Note: the PDK is modified. The flow below ran on IHP SG13G2 with a modified .lib file, in which the cells' delays, pin capacitances and power were randomly rescaled. The results are therefore not those of the original IHP SG13G2. The other PDK files (.lef, .gds, wire RC) are unchanged.

`src/rtl/i2c_target_rtl_pkg.sv`:
```
// Shared types and constants for the I2C target front end.
// Latency: n/a (declarations only).
// Backpressure: n/a (declarations only).
package i2c_rtl_pkg;

    localparam int I2C_ADDR_WIDTH = 7;
    localparam int I2C_DATA_WIDTH = 8;

    typedef enum logic [3:0] {
        ST_IDLE,
        ST_ADDR,
        ST_ADDR_ACK,
        ST_WR_BYTE,
        ST_WR_ACK,
        ST_RD_LOAD,
        ST_RD_BYTE,
        ST_RD_ACK_CHK,
        ST_IGNORE
    } i2c_state_e;

    // Value of the R/W bit that follows the address.
    typedef enum logic {
        I2C_OP_WRITE = 1'b0,
        I2C_OP_READ  = 1'b1
    } i2c_op_t;

endpackage

```
`src/rtl/i2c_target_rtl_if.sv`:
```
// Bus-pin and byte-stream bundle between the I2C target and its surroundings.
// Latency: n/a (wires only).
// Backpressure: rd_valid_i/rd_ready_o handshake; write stream has no backpressure.
// Ports: scl/sda wired-AND levels in, pull-down requests out; wr_* write byte
// strobe out; rd_* read byte handshake; start/stop strobes, rw and busy status.
interface i2c_target_rtl_if
    import i2c_rtl_pkg::*;
#(
    parameter int DATA_WIDTH = I2C_DATA_WIDTH
) ();
    logic                  scl_i;
    logic                  sda_i;
    logic                  scl_o;
    logic                  sda_o;
    logic [DATA_WIDTH-1:0] wr_data_o;
    logic                  wr_valid_o;
    logic [DATA_WIDTH-1:0] rd_data_i;
    logic                  rd_valid_i;
    logic                  rd_ready_o;
    logic                  start_o;
    logic                  stop_o;
    logic                  rw_o;
    logic                  busy_o;

    // Target side.
    modport slave (
        input  scl_i, sda_i, rd_data_i, rd_valid_i,
        output scl_o, sda_o, wr_data_o, wr_valid_o, rd_ready_o,
               start_o, stop_o, rw_o, busy_o
    );

    // Bus master / local logic side.
    modport master (
        output scl_i, sda_i, rd_data_i, rd_valid_i,
        input  scl_o, sda_o, wr_data_o, wr_valid_o, rd_ready_o,
               start_o, stop_o, rw_o, busy_o
    );
endinterface

```
`src/rtl/i2c_target_rtl_line_filter.sv`:
```
// Synchronises one open-drain line, rejects glitches, emits edge strobes.
// Latency: 2 + FILTER_LEN cycles from pin change to level_o/edge strobe.
// Backpressure: none; free-running.
// Ports: clk_i/rst_i; line_i raw pin; level_o filtered level; rise_o/fall_o
// one-cycle strobes coincident with the new level.
module i2c_line_filter #(
    parameter int FILTER_LEN = 3
) (
    input  logic clk_i,
    input  logic rst_i,
    input  logic line_i,
    output logic level_o,
    output logic rise_o,
    output logic fall_o
);
    localparam int CW = $clog2(FILTER_LEN + 1);

    logic          sync1_q, sync2_q, level_q, rise_q, fall_q;
    logic [CW-1:0] cnt_q;

    always_ff @(posedge clk_i or posedge rst_i) begin
        if (rst_i) begin
            sync1_q <= 1'b1;
            sync2_q <= 1'b1;
            level_q <= 1'b1;
            rise_q  <= 1'b0;
            fall_q  <= 1'b0;
            cnt_q   <= '0;
        end else begin
            sync1_q <= line_i;
            sync2_q <= sync1_q;
            rise_q  <= 1'b0;
            fall_q  <= 1'b0;
            // Count consecutive samples that disagree with the accepted level;
            // any agreeing sample restarts the count, killing short glitches.
            if (sync2_q == level_q) begin
                cnt_q <= '0;
            end else if (cnt_q == CW'(FILTER_LEN - 1)) begin
                level_q <= sync2_q;
                rise_q  <= sync2_q;
                fall_q  <= ~sync2_q;
                cnt_q   <= '0;
            end else begin
                cnt_q <= cnt_q + CW'(1);
            end
        end
    end

    assign level_o = level_q;
    assign rise_o  = rise_q;
    assign fall_o  = fall_q;
endmodule

```
`src/rtl/i2c_target_rtl.sv`:
```
// I2C target: START/STOP decode, 7-bit address match, byte write/read streams.
// Latency: 2+FILTER_LEN cycles pin-to-decision; sda_o moves SDA_HOLD cycles after filtered SCL fall.
// Backpressure: read side stretches SCL while rd_valid_i is low; write side has none.
// Ports: clk_i/rst_i (async, active-high); bus = slave modport of i2c_target_rtl_if.
module i2c_target_rtl
    import i2c_rtl_pkg::*;
#(
    parameter int                    ADDR_WIDTH  = I2C_ADDR_WIDTH,
    parameter int                    DATA_WIDTH  = I2C_DATA_WIDTH,
    parameter logic [ADDR_WIDTH-1:0] TARGET_ADDR = 7'h22,
    parameter int                    FILTER_LEN  = 3,
    parameter int                    SDA_HOLD    = 4
) (
    input  logic            clk_i,
    input  logic            rst_i,
    i2c_target_rtl_if.slave bus
);
    localparam int HCW = $clog2(SDA_HOLD + 1);
    // Loaded on the fall-strobe cycle so the new sda_o appears exactly SDA_HOLD later.
    localparam logic [HCW-1:0] HOLD_LOAD = HCW'(SDA_HOLD - 1);

    logic scl_lvl, scl_rise, scl_fall, sda_lvl, sda_rise, sda_fall;

    i2c_line_filter #(.FILTER_LEN(FILTER_LEN)) u_scl_filt (
        .clk_i(clk_i), .rst_i(rst_i), .line_i(bus.scl_i),
        .level_o(scl_lvl), .rise_o(scl_rise), .fall_o(scl_fall)
    );
    i2c_line_filter #(.FILTER_LEN(FILTER_LEN)) u_sda_filt (
        .clk_i(clk_i), .rst_i(rst_i), .line_i(bus.sda_i),
        .level_o(sda_lvl), .rise_o(sda_rise), .fall_o(sda_fall)
    );

    i2c_state_e            state_q, state_d;
    logic [2:0]            bit_cnt_q, bit_cnt_d;
    logic [DATA_WIDTH-1:0] shift_q, shift_d, wr_data_q, wr_data_d;
    logic [HCW-1:0]        hold_q, hold_d;
    logic                  sda_q, sda_d, scl_q, scl_d, pend_q, pend_d;
    logic                  rel_q, rel_d, phase_q, phase_d, busy_q, busy_d;
    logic                  wr_vld_q, wr_vld_d, rd_rdy_q, rd_rdy_d;
    logic                  start_q, start_d, stop_q, stop_d;
    i2c_op_t               rw_q, rw_d;
    logic [DATA_WIDTH-1:0] sampled;
    logic                  start_det, stop_det;

    assign start_det = sda_fall & scl_lvl;
    assign stop_det  = sda_rise & scl_lvl;
    assign sampled   = {shift_q[DATA_WIDTH-2:0], sda_lvl};

    always_comb begin
        state_d   = state_q;
        bit_cnt_d = bit_cnt_q;
        shift_d   = shift_q;
        wr_data_d = wr_data_q;
        hold_d    = hold_q;
        sda_d     = sda_q;
        scl_d     = scl_q;
        pend_d    = pend_q;
        rel_d     = rel_q;
        phase_d   = phase_q;
        busy_d    = busy_q;
        rw_d      = rw_q;
        wr_vld_d  = 1'b0;
        rd_rdy_d  = 1'b0;
        start_d   = 1'b0;
        stop_d    = 1'b0;

        // SDA hold timer; once it has expired, a pending stretch release frees
        // SCL one cycle after the first read bit is already on the line.
        if (hold_q != '0) begin
            hold_d = hold_q - HCW'(1);
            if (hold_q == HCW'(1)) sda_d = pend_q;
        end else if (rel_q) begin
            scl_d = 1'b1;
            rel_d = 1'b0;
        end

        case (state_q)
            ST_ADDR: if (scl_rise) begin
                shift_d   = sampled;
                bit_cnt_d = bit_cnt_q + 3'd1;
                if (bit_cnt_q == 3'd7) begin
                    phase_d = 1'b0;
                    if (sampled[DATA_WIDTH-1 -: ADDR_WIDTH] == TARGET_ADDR) begin
                        state_d = ST_ADDR_ACK;
                        rw_d    = i2c_op_t'(sampled[0]);
                    end else begin
                        state_d = ST_IGNORE;
                    end
                end
            end
            // First fall (end of last data bit) pulls SDA for ACK; second fall
            // (end of ACK bit) releases it and moves on.
            ST_ADDR_ACK, ST_WR_ACK: if (scl_fall) begin
                hold_d = HOLD_LOAD;
                if (!phase_q) begin
                    pend_d  = 1'b0;
                    phase_d = 1'b1;
                end else begin
                    pend_d    = 1'b1;
                    phase_d   = 1'b0;
                    bit_cnt_d = 3'd0;
                    state_d   = (state_q == ST_ADDR_ACK && rw_q == I2C_OP_READ)
                                ? ST_RD_LOAD : ST_WR_BYTE;
                end
            end
            ST_WR_BYTE: if (scl_rise) begin
                shift_d   = sampled;
                bit_cnt_d = bit_cnt_q + 3'd1;
                if (bit_cnt_q == 3'd7) begin
                    wr_data_d = sampled;
                    wr_vld_d  = 1'b1;
                    phase_d   = 1'b0;
                    state_d   = ST_WR_ACK;
                end
            end
            ST_RD_LOAD: begin
                if (bus.rd_valid_i) begin
                    rd_rdy_d  = 1'b1;
                    shift_d   = bus.rd_data_i;
                    pend_d    = bus.rd_data_i[DATA_WIDTH-1];
                    bit_cnt_d = 3'd0;
                    phase_d   = 1'b0;
                    state_d   = ST_RD_BYTE;
                    // Only a stretched load restarts the hold timer; otherwise
                    // the timer started at the SCL fall is still running.
                    if (!scl_q) begin
                        hold_d = HOLD_LOAD;
                        rel_d  = 1'b1;
                    end
                end else begin
                    scl_d = 1'b0;
                end
            end
            ST_RD_BYTE: begin
                if (scl_rise) begin
                    bit_cnt_d = bit_cnt_q + 3'd1;
                    if (bit_cnt_q == 3'd7) phase_d = 1'b1;
                end
                if (scl_fall) begin
                    hold_d = HOLD_LOAD;
                    if (phase_q) begin
                        pend_d  = 1'b1;
                        phase_d = 1'b0;
                        state_d = ST_RD_ACK_CHK;
                    end else begin
                        pend_d  = shift_q[DATA_WIDTH-2];
                        shift_d = {shift_q[DATA_WIDTH-2:0], 1'b0};
                    end
                end
            end
            ST_RD_ACK_CHK: begin
                if (scl_rise) begin
                    if (sda_lvl) state_d = ST_IGNORE;
                    else         phase_d = 1'b1;
                end
                if (scl_fall && phase_q) begin
                    hold_d  = HOLD_LOAD;
                    pend_d  = 1'b1;
                    phase_d = 1'b0;
                    state_d = ST_RD_LOAD;
                end
            end
            default: ;
        endcase

        // Bus conditions win over any edge handled above in the same cycle.
        if (stop_det || start_det) begin
            sda_d     = 1'b1;
            scl_d     = 1'b1;
            hold_d    = '0;
            rel_d     = 1'b0;
            phase_d   = 1'b0;
            bit_cnt_d = 3'd0;
            wr_vld_d  = 1'b0;
            rd_rdy_d  = 1'b0;
            busy_d    = start_det;
            start_d   = start_det;
            stop_d    = ~start_det;
            state_d   = start_det ? ST_ADDR : ST_IDLE;
        end
    end

    always_ff @(posedge clk_i or posedge rst_i) begin
        if (rst_i) begin
            state_q   <= ST_IDLE;
            bit_cnt_q <= 3'd0;
            shift_q   <= '0;
            wr_data_q <= '0;
            hold_q    <= '0;
            sda_q     <= 1'b1;
            scl_q     <= 1'b1;
            pend_q    <= 1'b1;
            rel_q     <= 1'b0;
            phase_q   <= 1'b0;
            busy_q    <= 1'b0;
            rw_q      <= I2C_OP_WRITE;
            wr_vld_q  <= 1'b0;
            rd_rdy_q  <= 1'b0;
            start_q   <= 1'b0;
            stop_q    <= 1'b0;
        end else begin
            state_q   <= state_d;
            bit_cnt_q <= bit_cnt_d;
            shift_q   <= shift_d;
            wr_data_q <= wr_data_d;
            hold_q    <= hold_d;
            sda_q     <= sda_d;
            scl_q     <= scl_d;
            pend_q    <= pend_d;
            rel_q     <= rel_d;
            phase_q   <= phase_d;
            busy_q    <= busy_d;
            rw_q      <= rw_d;
            wr_vld_q  <= wr_vld_d;
            rd_rdy_q  <= rd_rdy_d;
            start_q   <= start_d;
            stop_q    <= stop_d;
        end
    end

    assign bus.scl_o      = scl_q;
    assign bus.sda_o      = sda_q;
    assign bus.wr_data_o  = wr_data_q;
    assign bus.wr_valid_o = wr_vld_q;
    assign bus.rd_ready_o = rd_rdy_q;
    assign bus.start_o    = start_q;
    assign bus.stop_o     = stop_q;
    assign bus.rw_o       = (rw_q == I2C_OP_READ);
    assign bus.busy_o     = busy_q;
endmodule

```
`src/flat_wrapper.sv`:
```
// flat-port wrapper written by rule: the top's interface ports become plain ports
module i2c_target_rtl_flat import i2c_rtl_pkg::*;
#(
    parameter int                    ADDR_WIDTH  = I2C_ADDR_WIDTH,
    parameter int                    DATA_WIDTH  = I2C_DATA_WIDTH,
    parameter logic [ADDR_WIDTH-1:0] TARGET_ADDR = 7'h22,
    parameter int                    FILTER_LEN  = 3,
    parameter int                    SDA_HOLD    = 4
)
  (clk_i, rst_i, bus_scl_i, bus_sda_i, bus_rd_data_i, bus_rd_valid_i, bus_scl_o, bus_sda_o, bus_wr_data_o, bus_wr_valid_o, bus_rd_ready_o, bus_start_o, bus_stop_o, bus_rw_o, bus_busy_o);
  i2c_target_rtl_if #(.DATA_WIDTH(DATA_WIDTH)) bus_i ();
  input  logic clk_i;
  input  logic rst_i;
  input wire logic [$bits(bus_i.scl_i)-1:0] bus_scl_i;
  input wire logic [$bits(bus_i.sda_i)-1:0] bus_sda_i;
  input wire logic [$bits(bus_i.rd_data_i)-1:0] bus_rd_data_i;
  input wire logic [$bits(bus_i.rd_valid_i)-1:0] bus_rd_valid_i;
  output wire logic [$bits(bus_i.scl_o)-1:0] bus_scl_o;
  output wire logic [$bits(bus_i.sda_o)-1:0] bus_sda_o;
  output wire logic [$bits(bus_i.wr_data_o)-1:0] bus_wr_data_o;
  output wire logic [$bits(bus_i.wr_valid_o)-1:0] bus_wr_valid_o;
  output wire logic [$bits(bus_i.rd_ready_o)-1:0] bus_rd_ready_o;
  output wire logic [$bits(bus_i.start_o)-1:0] bus_start_o;
  output wire logic [$bits(bus_i.stop_o)-1:0] bus_stop_o;
  output wire logic [$bits(bus_i.rw_o)-1:0] bus_rw_o;
  output wire logic [$bits(bus_i.busy_o)-1:0] bus_busy_o;
  assign bus_i.scl_i = bus_scl_i;
  assign bus_i.sda_i = bus_sda_i;
  assign bus_i.rd_data_i = bus_rd_data_i;
  assign bus_i.rd_valid_i = bus_rd_valid_i;
  assign bus_scl_o = bus_i.scl_o;
  assign bus_sda_o = bus_i.sda_o;
  assign bus_wr_data_o = bus_i.wr_data_o;
  assign bus_wr_valid_o = bus_i.wr_valid_o;
  assign bus_rd_ready_o = bus_i.rd_ready_o;
  assign bus_start_o = bus_i.start_o;
  assign bus_stop_o = bus_i.stop_o;
  assign bus_rw_o = bus_i.rw_o;
  assign bus_busy_o = bus_i.busy_o;
  i2c_target_rtl #(.ADDR_WIDTH(ADDR_WIDTH), .DATA_WIDTH(DATA_WIDTH), .TARGET_ADDR(TARGET_ADDR), .FILTER_LEN(FILTER_LEN), .SDA_HOLD(SDA_HOLD)) u_core (.clk_i(clk_i), .rst_i(rst_i), .bus(bus_i));
endmodule
```
`config.mk`:
```
export PLATFORM = ihp-sg13g2
export DESIGN_NAME = i2c_target_rtl_flat
export DESIGN_NICKNAME = d
export VERILOG_FILES = /design/src/rtl/i2c_target_rtl_pkg.sv /design/src/rtl/i2c_target_rtl_if.sv /design/src/rtl/i2c_target_rtl_line_filter.sv /design/src/rtl/i2c_target_rtl.sv /design/src/flat_wrapper.sv
export SDC_FILE = /design/constraint.sdc
export NUM_CORES = 1
export LEC_CHECK = 0
export BUFFER_PORTS_ARGS = -buffer_cell sg13g2_buf_2
export CAP_MARGIN = 0
export CELL_PAD_IN_SITES_DETAIL_PLACEMENT = 0
export CELL_PAD_IN_SITES_GLOBAL_PLACEMENT = 1
export CORE_ASPECT_RATIO = 1.1
export CORE_MARGIN = 20
export CORE_UTILIZATION = 51
export CTS_CLUSTER_SIZE = 7
export DETAILED_ROUTE_END_ITERATION = 7
export GPL_ROUTABILITY_DRIVEN = 0
export LIB_FILES = /design/modified/sg13g2_stdcell_typ_1p20V_25C.lib
export PLACE_DENSITY = 0.87
export SETUP_SLACK_MARGIN = 0.02
export SYNTH_ARGS = -nofsm -noshare
export SYNTH_HDL_FRONTEND = slang
export SYNTH_SLANG_ARGS = --single-unit
export TNS_END_PERCENT = 50
```
`constraint.sdc`:
```
create_clock -name clk_i -period 1.4 [get_ports clk_i]
set_input_delay 0.07 -clock clk_i [delete_from_list [all_inputs] [get_ports clk_i]]
set_output_delay 0.07 -clock clk_i [all_outputs]
set_load 0.005 [all_outputs]
```
`ihp-sg13g2_excerpts/config.mk`:
```
# Excerpt of ihp-sg13g2/config.mk
# The design's config.mk overrides what is set with ?=.
export DONT_USE_CELLS += \
sg13g2_lgcp_1 \
sg13g2_sighold \
sg13g2_slgcp_1 \
sg13g2_dfrbp_2
export MIN_ROUTING_LAYER    ?= Metal2
export MAX_ROUTING_LAYER    ?= Metal5
```
`ihp-sg13g2_excerpts/tech.lef`:
```
# Excerpt of ihp-sg13g2/lef/sg13g2_tech.lef
LAYER Metal2
  TYPE ROUTING ;
  DIRECTION VERTICAL ;
  PITCH 0.48 ;
  WIDTH 0.20 ;
END Metal2
LAYER Metal3
  TYPE ROUTING ;
  DIRECTION HORIZONTAL ;
  PITCH 0.42 ;
  WIDTH 0.20 ;
END Metal3
LAYER Metal4
  TYPE ROUTING ;
  DIRECTION VERTICAL ;
  PITCH 0.48 ;
  WIDTH 0.20 ;
END Metal4
LAYER Metal5
  TYPE ROUTING ;
  DIRECTION HORIZONTAL ;
  PITCH 0.42 ;
  WIDTH 0.20 ;
END Metal5
# Excerpt of ihp-sg13g2/lef/sg13g2_stdcell.lef
SITE CoreSite
  CLASS CORE ;
  SIZE 0.48 BY 3.78 ;
END CoreSite
```
`ihp-sg13g2_excerpts/setRC.tcl`:
```
# Excerpt of ihp-sg13g2/setRC.tcl
# Resistance in kohm and capacitance in pF, per um of wire. Final timing uses extracted values instead.
set_layer_rc -layer Metal2 -resistance 2.53519E-03 -capacitance 1.69121E-04
set_layer_rc -layer Metal3 -resistance 1.54329E-03 -capacitance 1.82832E-04
set_layer_rc -layer Metal4 -resistance 6.31424E-04 -capacitance 1.66454E-04
set_layer_rc -layer Metal5 -resistance 6.84051E-04 -capacitance 8.57431E-05
set_wire_rc -signal -resistance 2.07259E-03 -capacitance 1.73072E-04
set_wire_rc -clock -resistance 2.48603E-03 -capacitance 1.44812E-04
```
`ihp-sg13g2_excerpts/modified/cells.lib`:
```
/* modified .lib: these are not the original PDK's values */
/* An excerpt, not the whole library; the values are the modified ones that the flow read. Cells:
   for some kinds of gate, the type with the most instances after synthesis of run 1. It also covers
   part of the worst setup path after layout of run 1. Delay tables are given for some arcs of that
   path, cut to the rows and columns near its slews and loads. Where several tables fit an arc's
   edges, the slowest sets its delay; tables that set no delay on this path are left out. The other
   tables are samples, cut to their first index points. Everything else is left out. */
/* /design/modified/sg13g2_stdcell_typ_1p20V_25C.lib (modified) */
library (sg13g2_stdcell_typ_1p20V_25C) {
  delay_model : table_lookup;
  capacitive_load_unit (1,pf);
  leakage_power_unit : "1pW";
  time_unit : "1ns";
  voltage_unit : "1V";
  nom_voltage : 1.2;
  power_lut_template (POWER_7x7ds1) {
    variable_1 : input_transition_time;
    variable_2 : total_output_net_capacitance;
  }
  lu_table_template (TIMING_DELAY_7x7ds1) {
    variable_1 : input_net_transition;
    variable_2 : total_output_net_capacitance;
  }
  power_lut_template (passive_POWER_7x1ds1) {
    variable_1 : input_transition_time;
  }
  cell (sg13g2_a21o_1) {
    area : 12.7008;
    pin (X) {
      direction : "output";
      function : "((A1*A2)+B1)";
      max_capacitance : 0.3;
      timing () {
        related_pin : "A1";
        timing_sense : positive_unate;
        timing_type : combinational;
        when : "!B1";
        cell_rise (TIMING_DELAY_7x7ds1) {
          index_1 ("0.0186, 0.0966, 0.174");
          index_2 ("0.001, 0.0234, 0.039");
          values ( \
            "0.0629996, 0.118139, 0.152469", \
            "0.0909815, 0.146218, 0.180532", \
            "0.110812, 0.166925, 0.201265" \
          );
        }
      }
    }
    pin (A1) {
      direction : "input";
      capacitance : 0.00263605;
    }
    pin (A2) {
      direction : "input";
      capacitance : 0.00272312;
    }
    pin (B1) {
      direction : "input";
      capacitance : 0.00255268;
    }
  }
  cell (sg13g2_a21oi_1) {
    area : 9.072;
    cell_leakage_power : 163.702;
    pin (Y) {
      direction : "output";
      function : "!((A1*A2)+B1)";
      max_capacitance : 0.3;
      internal_power () {
        related_pin : "B1";
        rise_power (POWER_7x7ds1) {
          index_1 ("0.0186, 0.0966");
          index_2 ("0.001, 0.0234");
          values ( \
            "0.00229297, 0.00275047", \
            "0.00223219, 0.00249601" \
          );
        }
      }
    }
    pin (A1) {
      direction : "input";
      capacitance : 0.0029235;
    }
    pin (A2) {
      direction : "input";
      capacitance : 0.00295801;
    }
    pin (B1) {
      direction : "input";
      capacitance : 0.00279194;
    }
  }
  cell (sg13g2_and2_1) {
    area : 9.072;
    cell_leakage_power : 290.357;
    pin (X) {
      direction : "output";
      function : "(A*B)";
      max_capacitance : 0.3;
    }
    pin (A) {
      direction : "input";
      capacitance : 0.00193235;
    }
    pin (B) {
      direction : "input";
      capacitance : 0.00192745;
    }
  }
  cell (sg13g2_and4_1) {
    area : 14.5152;
    pin (X) {
      direction : "output";
      function : "(A*B*C*D)";
      max_capacitance : 0.3;
      timing () {
        related_pin : "C";
        timing_sense : positive_unate;
        timing_type : combinational;
        cell_rise (TIMING_DELAY_7x7ds1) {
          index_1 ("0.0186, 0.0966");
          index_2 ("0.001, 0.0234, 0.039");
          values ( \
            "0.120753, 0.194814, 0.234971", \
            "0.145947, 0.220265, 0.260706" \
          );
        }
      }
    }
    pin (A) {
      direction : "input";
      capacitance : 0.00180103;
    }
    pin (B) {
      direction : "input";
      capacitance : 0.0018968;
    }
    pin (C) {
      direction : "input";
      capacitance : 0.0018933;
    }
    pin (D) {
      direction : "input";
      capacitance : 0.00189935;
    }
  }
  cell (sg13g2_buf_1) {
    area : 7.2576;
    cell_leakage_power : 175.404;
    pin (X) {
      direction : "output";
      function : "A";
      max_capacitance : 0.3;
      timing () {
        related_pin : "A";
        timing_sense : positive_unate;
        timing_type : combinational;
        cell_rise (TIMING_DELAY_7x7ds1) {
          index_1 ("0.0186, 0.0966");
          index_2 ("0.001, 0.0234");
          values ( \
            "0.0397607, 0.092252", \
            "0.0663794, 0.119382" \
          );
        }
      }
    }
    pin (A) {
      direction : "input";
      capacitance : 0.00167491;
    }
  }
  cell (sg13g2_dfrbpq_1) {
    area : 48.9888;
    cell_leakage_power : 1133.35;
    pin (Q) {
      direction : "output";
      function : "IQ";
      max_capacitance : 0.3;
      timing () {
        related_pin : "CLK";
        timing_sense : non_unate;
        timing_type : rising_edge;
        cell_rise (TIMING_DELAY_7x7ds1) {
          index_1 ("0.0186, 0.0966");
          index_2 ("0.001, 0.0234, 0.039");
          values ( \
            "0.101603, 0.144011, 0.172167", \
            "0.126024, 0.168806, 0.197037" \
          );
        }
      }
    }
    pin (CLK) {
      direction : "input";
      capacitance : 0.0025758;
      internal_power () {
        rise_power (passive_POWER_7x1ds1) {
          index_1 ("0.0186, 0.0966, 0.174");
          values ( \
            "0.0129248, 0.0124728, 0.0125037" \
          );
        }
      }
    }
    pin (D) {
      direction : "input";
      capacitance : 0.00132025;
    }
    pin (RESET_B) {
      direction : "input";
      capacitance : 0.00473059;
    }
    ff (IQ,IQN) {
      clear : "RESET_B'";
      clocked_on : "CLK";
      next_state : "D";
    }
  }
  cell (sg13g2_inv_1) {
    area : 5.4432;
    cell_leakage_power : 107.735;
    pin (Y) {
      direction : "output";
      function : "!(A)";
      max_capacitance : 0.3;
      timing () {
        related_pin : "A";
        timing_sense : negative_unate;
        timing_type : combinational;
        cell_rise (TIMING_DELAY_7x7ds1) {
          index_1 ("0.0186, 0.0966");
          index_2 ("0.001, 0.0234, 0.039");
          values ( \
            "0.0148066, 0.0611258, 0.0922586", \
            "0.02868, 0.0917129, 0.124086" \
          );
        }
      }
    }
    pin (A) {
      direction : "input";
      capacitance : 0.0030395;
    }
  }
  cell (sg13g2_mux2_1) {
    area : 18.144;
    cell_leakage_power : 270.973;
    pin (X) {
      direction : "output";
      function : "(!S*A0)+(S*A1)";
      max_capacitance : 0.3;
      timing () {
        related_pin : "A0";
        timing_sense : positive_unate;
        timing_type : combinational;
        cell_rise (TIMING_DELAY_7x7ds1) {
          index_1 ("0.0186, 0.0966, 0.174");
          index_2 ("0.001, 0.0234, 0.039");
          values ( \
            "0.0521009, 0.0986729, 0.127947", \
            "0.0755211, 0.122313, 0.15165", \
            "0.0914583, 0.138839, 0.16827" \
          );
        }
      }
      internal_power () {
        related_pin : "S";
        rise_power (POWER_7x7ds1) {
          index_1 ("0.0186, 0.0966");
          index_2 ("0.001, 0.0234");
          values ( \
            "0.00889523, 0.00926822", \
            "0.00880572, 0.0091598" \
          );
        }
      }
    }
    pin (A0) {
      direction : "input";
      capacitance : 0.00208541;
    }
    pin (A1) {
      direction : "input";
      capacitance : 0.00216346;
    }
    pin (S) {
      direction : "input";
      capacitance : 0.00378773;
    }
  }
  cell (sg13g2_nand2_1) {
    area : 7.2576;
    cell_leakage_power : 184.428;
    pin (Y) {
      direction : "output";
      function : "!(A*B)";
      max_capacitance : 0.3;
    }
    pin (A) {
      direction : "input";
      capacitance : 0.00242418;
    }
    pin (B) {
      direction : "input";
      capacitance : 0.00250162;
    }
  }
  cell (sg13g2_nand4_1) {
    area : 10.8864;
    pin (Y) {
      direction : "output";
      function : "!(A*B*C*D)";
      max_capacitance : 0.3;
      timing () {
        related_pin : "C";
        timing_sense : negative_unate;
        timing_type : combinational;
        cell_fall (TIMING_DELAY_7x7ds1) {
          index_1 ("0.0186, 0.0966, 0.174");
          index_2 ("0.001, 0.0234, 0.039");
          values ( \
            "0.0475138, 0.154268, 0.227773", \
            "0.062904, 0.172261, 0.246016", \
            "0.0736578, 0.187902, 0.262073" \
          );
        }
      }
    }
    pin (A) {
      direction : "input";
      capacitance : 0.00241167;
    }
    pin (B) {
      direction : "input";
      capacitance : 0.00252869;
    }
    pin (C) {
      direction : "input";
      capacitance : 0.00254442;
    }
    pin (D) {
      direction : "input";
      capacitance : 0.00251945;
    }
  }
  cell (sg13g2_nor2_1) {
    area : 7.2576;
    cell_leakage_power : 113.605;
    pin (Y) {
      direction : "output";
      function : "!(A+B)";
      max_capacitance : 0.3;
      timing () {
        related_pin : "A";
        timing_sense : negative_unate;
        timing_type : combinational;
        cell_rise (TIMING_DELAY_7x7ds1) {
          index_1 ("0.0186, 0.0966");
          index_2 ("0.001, 0.0234");
          values ( \
            "0.0226519, 0.0933752", \
            "0.0354297, 0.110182" \
          );
        }
      }
    }
    pin (A) {
      direction : "input";
      capacitance : 0.00212848;
    }
    pin (B) {
      direction : "input";
      capacitance : 0.00204334;
    }
  }
  cell (sg13g2_o21ai_1) {
    area : 9.072;
    cell_leakage_power : 252.014;
    pin (Y) {
      direction : "output";
      function : "!((A1+A2)*B1)";
      max_capacitance : 0.3;
      timing () {
        related_pin : "A1";
        timing_sense : negative_unate;
        timing_type : combinational;
        cell_rise (TIMING_DELAY_7x7ds1) {
          index_1 ("0.0186, 0.0966");
          index_2 ("0.001, 0.0234");
          values ( \
            "0.043447, 0.145358", \
            "0.0619764, 0.166421" \
          );
        }
      }
    }
    pin (A1) {
      direction : "input";
      capacitance : 0.00340527;
    }
    pin (A2) {
      direction : "input";
      capacitance : 0.00337401;
    }
    pin (B1) {
      direction : "input";
      capacitance : 0.00324173;
    }
  }
  cell (sg13g2_or2_1) {
    area : 9.072;
    cell_leakage_power : 261.961;
    pin (X) {
      direction : "output";
      function : "(A+B)";
      max_capacitance : 0.3;
      timing () {
        related_pin : "A";
        timing_sense : positive_unate;
        timing_type : combinational;
        cell_rise (TIMING_DELAY_7x7ds1) {
          index_1 ("0.0186, 0.0966");
          index_2 ("0.001, 0.0234");
          values ( \
            "0.055803, 0.121118", \
            "0.0925951, 0.158428" \
          );
        }
      }
    }
    pin (A) {
      direction : "input";
      capacitance : 0.00224656;
    }
    pin (B) {
      direction : "input";
      capacitance : 0.00209038;
    }
  }
  cell (sg13g2_xor2_1) {
    area : 14.5152;
    cell_leakage_power : 229.173;
    pin (X) {
      direction : "output";
      function : "(A^B)";
      max_capacitance : 0.3;
      timing () {
        related_pin : "A";
        timing_sense : non_unate;
        timing_type : combinational;
        cell_rise (TIMING_DELAY_7x7ds1) {
          index_1 ("0.0186, 0.0966");
          index_2 ("0.001, 0.0234");
          values ( \
            "0.0510918, 0.16588", \
            "0.0759855, 0.194677" \
          );
        }
      }
    }
    pin (A) {
      direction : "input";
      capacitance : 0.00586018;
    }
    pin (B) {
      direction : "input";
      capacitance : 0.00523832;
    }
  }
}
```
The following results are with the modified .lib, not the original.
### Yosys cells after proc, flatten, opt, wreduce, memory -nomap -nowiden

Index checks and enable logic that the tools add are counted.

| storage, ports and cells | value |
|---|---|
| output and inout bits | 16 |
| bits of input ports | 13 |
| word-level logic and storage cells | 189 |
| register bits | 50 |

| cells by class | value |
|---|---|
| bitwise operators | 7 |
| muxes and demuxes | 90 |
| reductions and logical operators | 25 |
| eq/ne operators | 35 |
| add/subtract/negate cells | 4 |

Operator list:

| kind | count |
|---|---|
| 4-bit two-way mux | 14 |
| 1-bit two-way mux | 50 |
| 3-bit two-way mux | 12 |
| 7-bit two-way mux | 4 |
| 4-bit one-hot mux with 6 select lines | 1 |
| 3-bit by 1-bit != test with 1-bit output (second input constant) | 7 |
| 7-bit one-hot mux with 3 select lines | 1 |
| 3-bit one-hot mux with 3 select lines | 2 |
| 4-bit by 3-bit == test with 1-bit output (second input constant) | 4 |
| 3-bit by 2-bit != test with 1-bit output (second input constant) | 5 |
| 5-bit AND reduction | 3 |
| 4-bit by 2-bit != test with 1-bit output (second input constant) | 3 |
| 12-bit AND reduction | 1 |
| 4-bit by 2-bit == test with 1-bit output (second input constant) | 2 |
| 2-bit two-way mux | 4 |
| 2-bit != test (second input constant) | 4 |
| 4-bit nonzero test | 2 |
| 7-bit by 6-bit == test with 1-bit output (second input constant) | 1 |
| 7-bit AND reduction | 1 |
| 7-bit nonzero test | 1 |
| 2-bit AND reduction | 3 |
| 3-bit nonzero test | 2 |
| 6-bit nonzero test | 1 |
| 3-bit OR reduction | 2 |
| 19 further kinds | 31 |

### Longest topological paths before layout

Gate-level depths: netlist of run 1.

| depth | value |
|---|---|
| depth in word-level cells | 7 |
| gate-level depth with buffers | 7 |

### Modules after synthesis

From an unflattened synthesis of run 1, not the netlist that was laid out.

| second synthesis, totals | value |
|---|---|
| cells, all modules | 257 |
| area total of the unflattened synthesis | 4650.0 µm² |

Modules (own cells, without submodules):

| module | cells an instance | times used | sequential area each (µm²) | area an instance (µm²) |
|---|---|---|---|---|
| i2c_target_rtl | 219 | 1 | 1763.6 | 3742.8 |
| i2c_line_filter | 19 | 2 | 342.9 | 453.6 |

### Worst setup path before layout of run 1

No wires, ideal clock.

| path | value |
|---|---|
| path kind | reg2reg |
| from | reg u_core.state_q[0] |
| to | reg u_core.state_q[0] |
| setup slack | 676 ps |
| period minus slack after synthesis | 724 ps |
| data required time | 1323 ps |
| arrival time | 648 ps |
| cell stages (with the launch flop) | 8 |
| library setup time | 77 ps |
| cells stage by stage | dfrbpq_1 buf_16 and2_1 buf_2 and3_1 a22oi_1 a21oi_2 mux2_1 |

| on the way | value |
|---|---|
| longest elaborated chain between the ends | 4 |
| elaborated cells between the ends (all ways) | 23 |

Ends and longest elaborated chain:

| what | RTL line | text |
|---|---|---|
| start, declared | i2c_target_rtl.sv:33 | `i2c_state_e state_q, state_d;` |
| start signal, assigned | i2c_target_rtl.sv:202 | `state_q <= state_d;` |
| 4-bit by 3-bit == test with 1-bit output / 4-bit by 2-bit == test with 1-bit output (equally long branches) | i2c_target_rtl.sv:77 | `case (state_q)` |
| 2-bit OR reduction | i2c_target_rtl.sv:77 |  |
| 7-bit nonzero test (no source line) (tied with other cells) | - |  |
| 12-bit AND reduction (no source line) / 4-bit two-way mux (equally long branches) | - |  |

Parallel ways exist; a longest one is shown, timed or not.
A chain may end at the register's enable or synchronous reset.

### Worst setup path in the final report of run 1

| path | value |
|---|---|
| from | reg u_core.state_q[2] |
| to | reg u_core.bit_cnt_q[1] |

| on the way | value |
|---|---|
| longest elaborated chain between the ends | 4 |
| elaborated cells between the ends (all ways) | 16 |

Ends and longest elaborated chain:

| what | RTL line | text |
|---|---|---|
| 4-bit by 3-bit == test with 1-bit output (tied with other cells) | i2c_target_rtl.sv:77 |  |
| 3-bit OR reduction (no source line) / 2-bit OR reduction (equally long branches) | - |  |
| 3-bit by 1-bit != test with 1-bit output (no source line) (tied with other cells) | - |  |
| 5-bit AND reduction (no source line) / 3-bit two-way mux (equally long branches) | - |  |
| end signal, assigned | i2c_target_rtl.sv:203 | `bit_cnt_q <= bit_cnt_d;` |
| end, declared | i2c_target_rtl.sv:34 | `logic [2:0] bit_cnt_q, bit_cnt_d;` |

Parallel ways exist; a longest one is shown, timed or not.

### The excerpt's cells in the synthesized netlist of run 1

Cells by type:

| cell | count | total area (µm²) |
|---|---|---|
| dfrbpq_1 | 50 | 2449.4 |
| mux2_1 | 26 | 471.7 |
| a21oi_1 | 25 | 226.8 |
| nand2_1 | 20 | 145.2 |
| nor2_1 | 17 | 123.4 |
| inv_1 | 17 | 92.5 |
| o21ai_1 | 16 | 145.2 |
| and2_1 | 11 | 99.8 |
| buf_1 | 9 | 65.3 |
| a21o_1 | 6 | 76.2 |
| nand4_1 | 4 | 43.5 |
| or2_1 | 3 | 27.2 |
| and4_1 | 2 | 29.0 |
| xor2_1 | 1 | 14.5 |
| other types (13) | 70 | 747.3 |
| all cells | 277 | 4757.1 |

### Worst setup path after layout of run 1, arc by arc

Loads are pin plus wire capacitance. Wire resistance can move a delay away from a plain table lookup.

| launch | value |
|---|---|
| path kind | reg2reg |
| clock arrival at the launching flip-flop | 0.1671 ns |

Arcs:

| cell | arc | edge in and out | wire delay to the input (ns) | input transition (ns) | load capacitance (pF) | cell delay (ns) | arrival at the output (ns) |
|---|---|---|---|---|---|---|---|
| dfrbpq_1 | CLK to Q | rise to rise | 0.0000 | 0.0375 | 0.0162 | 0.1363 | 0.3034 |
| buf_1 | A to X | rise to rise | 0.0002 | 0.0481 | 0.0223 | 0.0998 | 0.4034 |
| buf_1 | A to X | rise to rise | 0.0002 | 0.0784 | 0.0216 | 0.1088 | 0.5124 |
| or2_1 | A to X | rise to rise | 0.0001 | 0.0766 | 0.0158 | 0.1264 | 0.6389 |
| and4_1 | C to X | rise to rise | 0.0001 | 0.0722 | 0.0076 | 0.1598 | 0.7989 |
| a21o_1 | A1 to X | rise to rise | 0.0001 | 0.0486 | 0.0113 | 0.0992 | 0.8981 |
| nand4_1 | C to Y | rise to fall | 0.0002 | 0.0460 | 0.0037 | 0.0658 | 0.9640 |
| a21oi_1 | A2 to Y | fall to rise | 0.0000 | 0.0494 | 0.0023 | 0.0575 | 1.0216 |

| end of the path | value |
|---|---|
| arrival time | 1.0216 ns |
| data required time | 1.4860 ns |
| setup slack | 0.4644 ns |

The following results are with the modified .lib, not the original.
==> impl_metrics.yaml, run 1 <==
status:
  status: "finished clean"
synth:
  yosys.area.top_type: "dfrbpq_1"
  synthSimpleGateAreaFrac_pct: 20.67
  synth_top_area_share_pct: 51.49
  yosysWarnings: 1
  synth.distinct_cells: 27
  ys.flop_type: "dfrbpq_1"
  avgSynthCellArea_sq_um: 17.17
  synth_compound_area_share_pct: 11.40
  netlist_top_cells_count: "dfrbpq_1, mux2_1, a21oi_1, nand2_1, nand2b_1"
  ys_seq_area_share_pct: 51.49
  syn_inst: 277
  syn_nets: 290
  synth_area_leaders: "dfrbpq_1, mux2_1, a21oi_1, nand2b_1, nand2_1"
  synthXorXnorAreaFrac_pct: 0.3051
  synth_most_common_cell: "dfrbpq_1"
  synth_seq_cells: 50
  syn-cell-area_sq_um: 4757
  synth.area.mux_share_pct: 9.917
  synth_comb_area_leader: "simple AND/OR/NAND/NOR gates"
route:
  avgViaCountPerCell: 6.197
  wirelength_mm: 7.704
  top_layer_used: "Metal4"
  drt_pass1_iterations: 4
  detail-route-antenna-nets: 0
  wl_per_cell_microns: 23.35
  metal4_length_microns: 144
  routed-wl-metal3_mm: 3.312
  drc_errors: 0
  vias: 2045
  drtIter0Drc: 94
  metal2_length_mm: 4.247
cells_and_area:
  area_growth_pct: 10.14
  final_nets: 339
  nFillCells: 487
  num_antenna_cells: 0
  layout-drive-gt1-share_pct: 13.33
critical_path:
  worst_setup_path_end_kind: "register"
  cpPeakStageDelay_ns: 0.16
  cp_max_fo: 7
  r2r_slack_ns: 0.46
  path_depth: 7
  cpLargestDelayFamily: "simple AND/OR/NAND/NOR gates"
  path_common_cell: "buf_1"
  cp-start-kind: "register"
  crit_type: "reg -> reg"
  reg2reg_depth: 7
  worstPathBufferInverterCount: 2
  crit_required_ns: 1.49
  critPathArrivalTime_ns: 1.02
  path_cells: "buf_1, buf_1, or2_1, and4_1, a21o_1, nand4_1, a21oi_1"
  cp_slowest_cell: "and4_1"
power_and_ir_drop:
  power_density_nw_per_um2: 921.4
  vdd_drop_max_mv: 6.554
  power.internal_uw: 3918
  p_switching_uw: 910.1
  swShare_pct: 18.85
  clkPwrFrac_pct: 18.6
  power_frac_seq_pct: 57.6
  p_leak_uw: 0.3497
  comb_power_share_pct: 23.8
sta:
  slew_violations: 0
  drv_fanout: 0
  hold_viol_final: 0
  grt_setup_unrepaired: "no"
  finalSetupViolations: 0
  fin_crit_sh_pct: 66.83
  fin_ws_ns: 0.4644
  skew_ns: 0.004426
  period_needed_ns: 0.9356
  worstMarginPinSlew_ns: 0.1913
  max_slew_margin_pct: 92.37
  fmax_mhz: 1069
  fin_setup_tns_ns: 0
  hold_slack_ns: 0.03097
floorplan:
  fp.dieH_microns: 141.3
  fp-row-count: 26
  ioPinCount: 29
  initial_core_util_pct: 52.80
  core_sq_um: 9010
  dieArea_sq_um: 18660
  tapCellCount: 0
  die_w_microns: 132.1
clock_network:
  clk_latency_ns: 0.17
  cts_root_buffer: "buf_4"
  clockBufferDepth: 2
  htree_levels: 3
  clock_sinks: 50
  numCtsBuffers: 9
  path_clk_slew_ns: 0.04
  cts_tree: "done"
grt:
  grt_pass1_wl_mm: 12.43
  first_global_vias: 2065
  grt_max_degree: 9
  track_usage_pct: 5.885
  overflow: 0
  antenna_found_initial: 0
placement:
  hpwl_mm: 5.890
  io_buffers: 28
  post-place-ws_ns: 0.4930
min_path:
  hp-class: "in -> reg"
  whs_path_depth: 3
run:
  cap_violations: 0
[flip-flops by register name (all words and copies together) (netlist names), 2 cells and up]
register / count
u_core.shift_q: 7
u_core.bus.wr_data_o: 8
u_core.state_q: 4
u_core.bit_cnt_q: 3
u_core.u_scl_filt.cnt_q: 2
u_core.hold_q: 3
u_core.u_sda_filt.cnt_q: 2
[repair_timing]
action | 4_1_cts | 5_1_grt
hold buffers | 2 | 0
gates resized for setup | 0 | 0
setup buffers | 0 | 0
endpoints found under the hold margin | 2 | 0
[path summary, 6_finish.rpt]
path,start,end
worst max register to register,u_core.state_q[2],u_core.bit_cnt_q[1]
min in group asynchronous,rst_i,u_core.bus.stop_o
max in group asynchronous,rst_i,u_core.pend_q
worst max-delay path,u_core.state_q[2],u_core.bit_cnt_q[1]
worst min-delay path,bus_rd_valid_i,u_core.bus.rd_ready_o
worst min register to register,u_core.u_scl_filt.sync1_q,u_core.u_scl_filt.sync2_q
[placed cells by master, fill, tap and decap left out]
cell type,instances
dfrbpq_1,50
buf_2,28
mux2_1,26
a21oi_1,25
buf_1,25
nand2_1,20
nand2b_1,18
inv_1,17
nor2_1,17
o21ai_1,16
buf_4,15
nand3_1,11
and2_1,11
nor2b_1,10
nor3_1,7
a22oi_1,6
a21o_1,6
nand3b_1,4
nand4_1,4
or2_1,3
and4_1,2
and3_1,2
nor4_1,2
dlygate4sd3_1,2
a221oi_1,1
xor2_1,1
a21oi_2,1
[final cells by class]
class	count	area, sq um	area share [%]
clock buffers	15	217.7	4.155
inverters	17	92.53	1.766
multi-input cells	193	2012	38.40
repair buffers	55	468.1	8.934
flip-flops and latches	50	2449	46.75
[through the flow]
step                      utilization, %  std cells  area, sq um  power, uW
final                              58.16        330         5240       4828
after global routing               58.16        330         5240       5021
after CTS                          58.16        330         5240       4839
after detailed placement           55.38        313         4990       3931
after global placement             55.38        313         4990       3923
after floorplan                        -        277         4757       3797
[cells by family (layout without fill, tap and decap cells)]
logic type                count (synthesis)  after routing
AOI/OAI and AO/OA                        55             55
xor gates and xnor gates                  1              1
buffers and inverters                    34             87
DFF                                      50             50
muxes                                    26             26
and+or+nand+nor                         111            111
[metal layers]
layer	vias up	track usage [%]
Metal3	35	8.979
Metal2	926	15.45
Metal5	-	0
Metal1	1084	-
Metal4	0	0
[power groups by stage]
stage	clock network, uW	logic (uW)	registers (uW)
floorplan	0	1050	2740
global placement	0	1120	2800
detailed placement	0	1120	2810
CTS	922	1130	2780
global route	970	1250	2810
finish	897	1150	2780
[worst reg2reg max path, delay by kind of cell, from the launching register on]
family | cells | stage delay [ns]
flops | 1 | 0.14
compound gates | 2 | 0.16
buf+inv | 2 | 0.21
simple gates | 3 | 0.36
(Power assumes the default switching activity.)
==> run 2, diff against run 1 <==
CORE_UTILIZATION = 47   (was 51)
PLACE_DENSITY = 0.81   (was 0.87)
clock period = 0.9 ns   (was 1.4 ns; I/O delays follow)
The following results are with the modified .lib, not the original.
==> run 2 against run 1 <==
Combinational power increased by 57%. Final cell count grew 0.91%. Sequential power grew 57%. Wire length up 1.4%. Setup slack lost 0.36 ns. Sequential share of layout area decreased by 0.39 points. First-iteration DRC count down 9.6%. Non-clock buffer count is 3 higher. Count of clock-buffer cells in the layout did not move.
==> impl_metrics.yaml, run 2 (synthesis results as in run 1) <==
floorplan:
  die_w_microns: 135.9
  dieArea_sq_um: 19780
  fp.dieH_microns: 145.5
  fp-row-count: 27
  core_sq_um: 9749
  tapCellCount: 0
  ioPinCount: 29
  initial_core_util_pct: 48.80
critical_path:
  cpPeakStageDelay_ns: 0.15
  critPathArrivalTime_ns: 0.89
  crit_required_ns: 1.00
  r2r-end: "u_core.hold_q[2]"
  cpLargestDelayFamily: "simple AND/OR/NAND/NOR gates"
  path_depth: 7
  worstPathBufferInverterCount: 2
  reg2reg_from: "u_core.state_q[1]"
  worst_setup_path_end_kind: "register"
  cp_slowest_cell: "dfrbpq_1"
  cp_max_fo: 8
  reg2reg_depth: 7
  path_cells: "buf_2, buf_1, nor2b_1, a21oi_1, o21ai_1, nand3_1, and2_1"
  cp-start-kind: "register"
  crit_type: "reg -> reg"
  r2r_slack_ns: 0.11
grt:
  grt_pass1_wl_mm: 12.57
  overflow: 0
  track_usage_pct: 5.640
  grt_max_degree: 9
  first_global_vias: 2107
  antenna_found_initial: 0
sta:
  fmax_mhz: 1264
  fin_ws_ns: 0.1086
  finalSetupViolations: 0
  grt_setup_unrepaired: "no"
  slew_violations: 0
  skew_ns: 0.006861
  period_needed_ns: 0.7914
  drv_fanout: 0
  max_slew_margin_pct: 92.87
  worstMarginPinSlew_ns: 0.1787
  fin_setup_tns_ns: 0
  fin_crit_sh_pct: 87.93
  hold_viol_final: 0
power_and_ir_drop:
  swShare_pct: 18.93
  clkPwrFrac_pct: 18.7
  power_density_nw_per_um2: 1434
  vdd_drop_max_mv: 19.85
  fin_total_pwr_uw: 7577
  p_switching_uw: 1434
  comb_power_share_pct: 23.8
  power.internal_uw: 6142
  power_frac_seq_pct: 57.5
  p_leak_uw: 0.4085
clock_network:
  clk_latency_ns: 0.17
  clockBufferDepth: 2
  numCtsBuffers: 9
  cts_root_buffer: "buf_4"
  htree_levels: 3
  clock_sinks: 50
  path_clk_slew_ns: 0.04
  cts_tree: "done"
  postCtsSetupBuffers: 0
route:
  wl_per_cell_microns: 23.46
  drt_pass1_iterations: 4
  wirelength_mm: 7.813
  detail-route-antenna-nets: 0
  drc_errors: 0
  avgViaCountPerCell: 6.192
  drtIter0Drc: 85
  vias: 2062
run:
  cap_violations: 0
cells_and_area:
  finish.utilization_pct: 54.20
  final_nets: 342
  final_cell_mix: "dfrbpq_1, buf_2, mux2_1"
  largest_register_ffs: 8
  layout-drive-gt1-share_pct: 15.32
  area_growth_pct: 11.06
  layout_commonest_cell: "dfrbpq_1"
  stdcell_count: 333
  num_antenna_cells: 0
status:
  status: "finished clean"
placement:
  io_buffers: 28
  placed_cells: 315
  post-place-ws_ns: 0.09115
  hpwl_mm: 5.992
min_path:
  hp-class: "in -> reg"
  holdPathEnd: "u_core.shift_q[2]"
  whs_path_depth: 3
  hold_start: "bus_rd_data_i[2]"
-- run 2: changes by cell type in the layout (fill, tap and decap cells not counted) --
cell           previous run  this run
buf_2                    28        35
buf_1                    25        20
dlygate4sd3_1             2         3
-- run 2: power by group through the flow --
stage               registers, uW  logic, uW  clock network, uW
finish                       4360       1800               1420
global route                 4400       1950               1540
CTS                          4360       1780               1450
detailed placement           4400       1760                  0
global placement             4400       1760                  0
floorplan                    4270       1640                  0
-- run 2: repair_timing --
item | CTS | global route
endpoints found under the setup margin | 0 | 3
hold endpoints to repair | 3 | 0
gates resized for setup | 0 | 1
hold buffers | 3 | 0
-- run 2: worst max path at each step --
stage	startpoint	endpoint	slack, ns
floorplan	rst_i	u_core.bit_cnt_q[0]	0.18
global placement	u_core.state_q[1]	u_core.hold_q[2]	0.1
detailed placement	u_core.state_q[1]	u_core.hold_q[2]	0.09
CTS	u_core.state_q[1]	u_core.hold_q[2]	0.08
global route	u_core.state_q[1]	u_core.hold_q[2]	0.03
finish	u_core.state_q[1]	u_core.hold_q[2]	0.11
-- run 2: metal layers --
| metal | up-vias | wire length, microns | track usage, % |
|---|---|---|---|
| Metal1 | 1091 | - | - |
| Metal2 | 929 | 4233 | 14.06 |
| Metal3 | 42 | 3360 | 8.969 |
| Metal4 | 0 | 219 | 0.02320 |
| Metal5 | - | 0 | 0 |
-- run 2: worst min-delay path: cells and delay by family --
kind	cells	cell delay (ns)
buffers and inverters	1	0.04
muxes	2	0.10
-- run 2: cell type report --
type                            count  area [sq um]
Clock buffer                       15         217.7
Fill cell                         525          4465
Inverter                           17         92.53
Multi-Input combinational cell    193          2012
Sequential cell                    50          2449
Timing Repair Buffer               58         511.7
-- run 2: per-stage QoR --
step | cell area [sq um] | hold slack (ns)
after floorplan | 4757 | 0.07851
after global placement | 5015 | 0.1205
after detailed placement | 5015 | 0.1216
after CTS | 5282 | 0.04898
after global routing | 5284 | 0.04471
final | 5284 | 0.05563
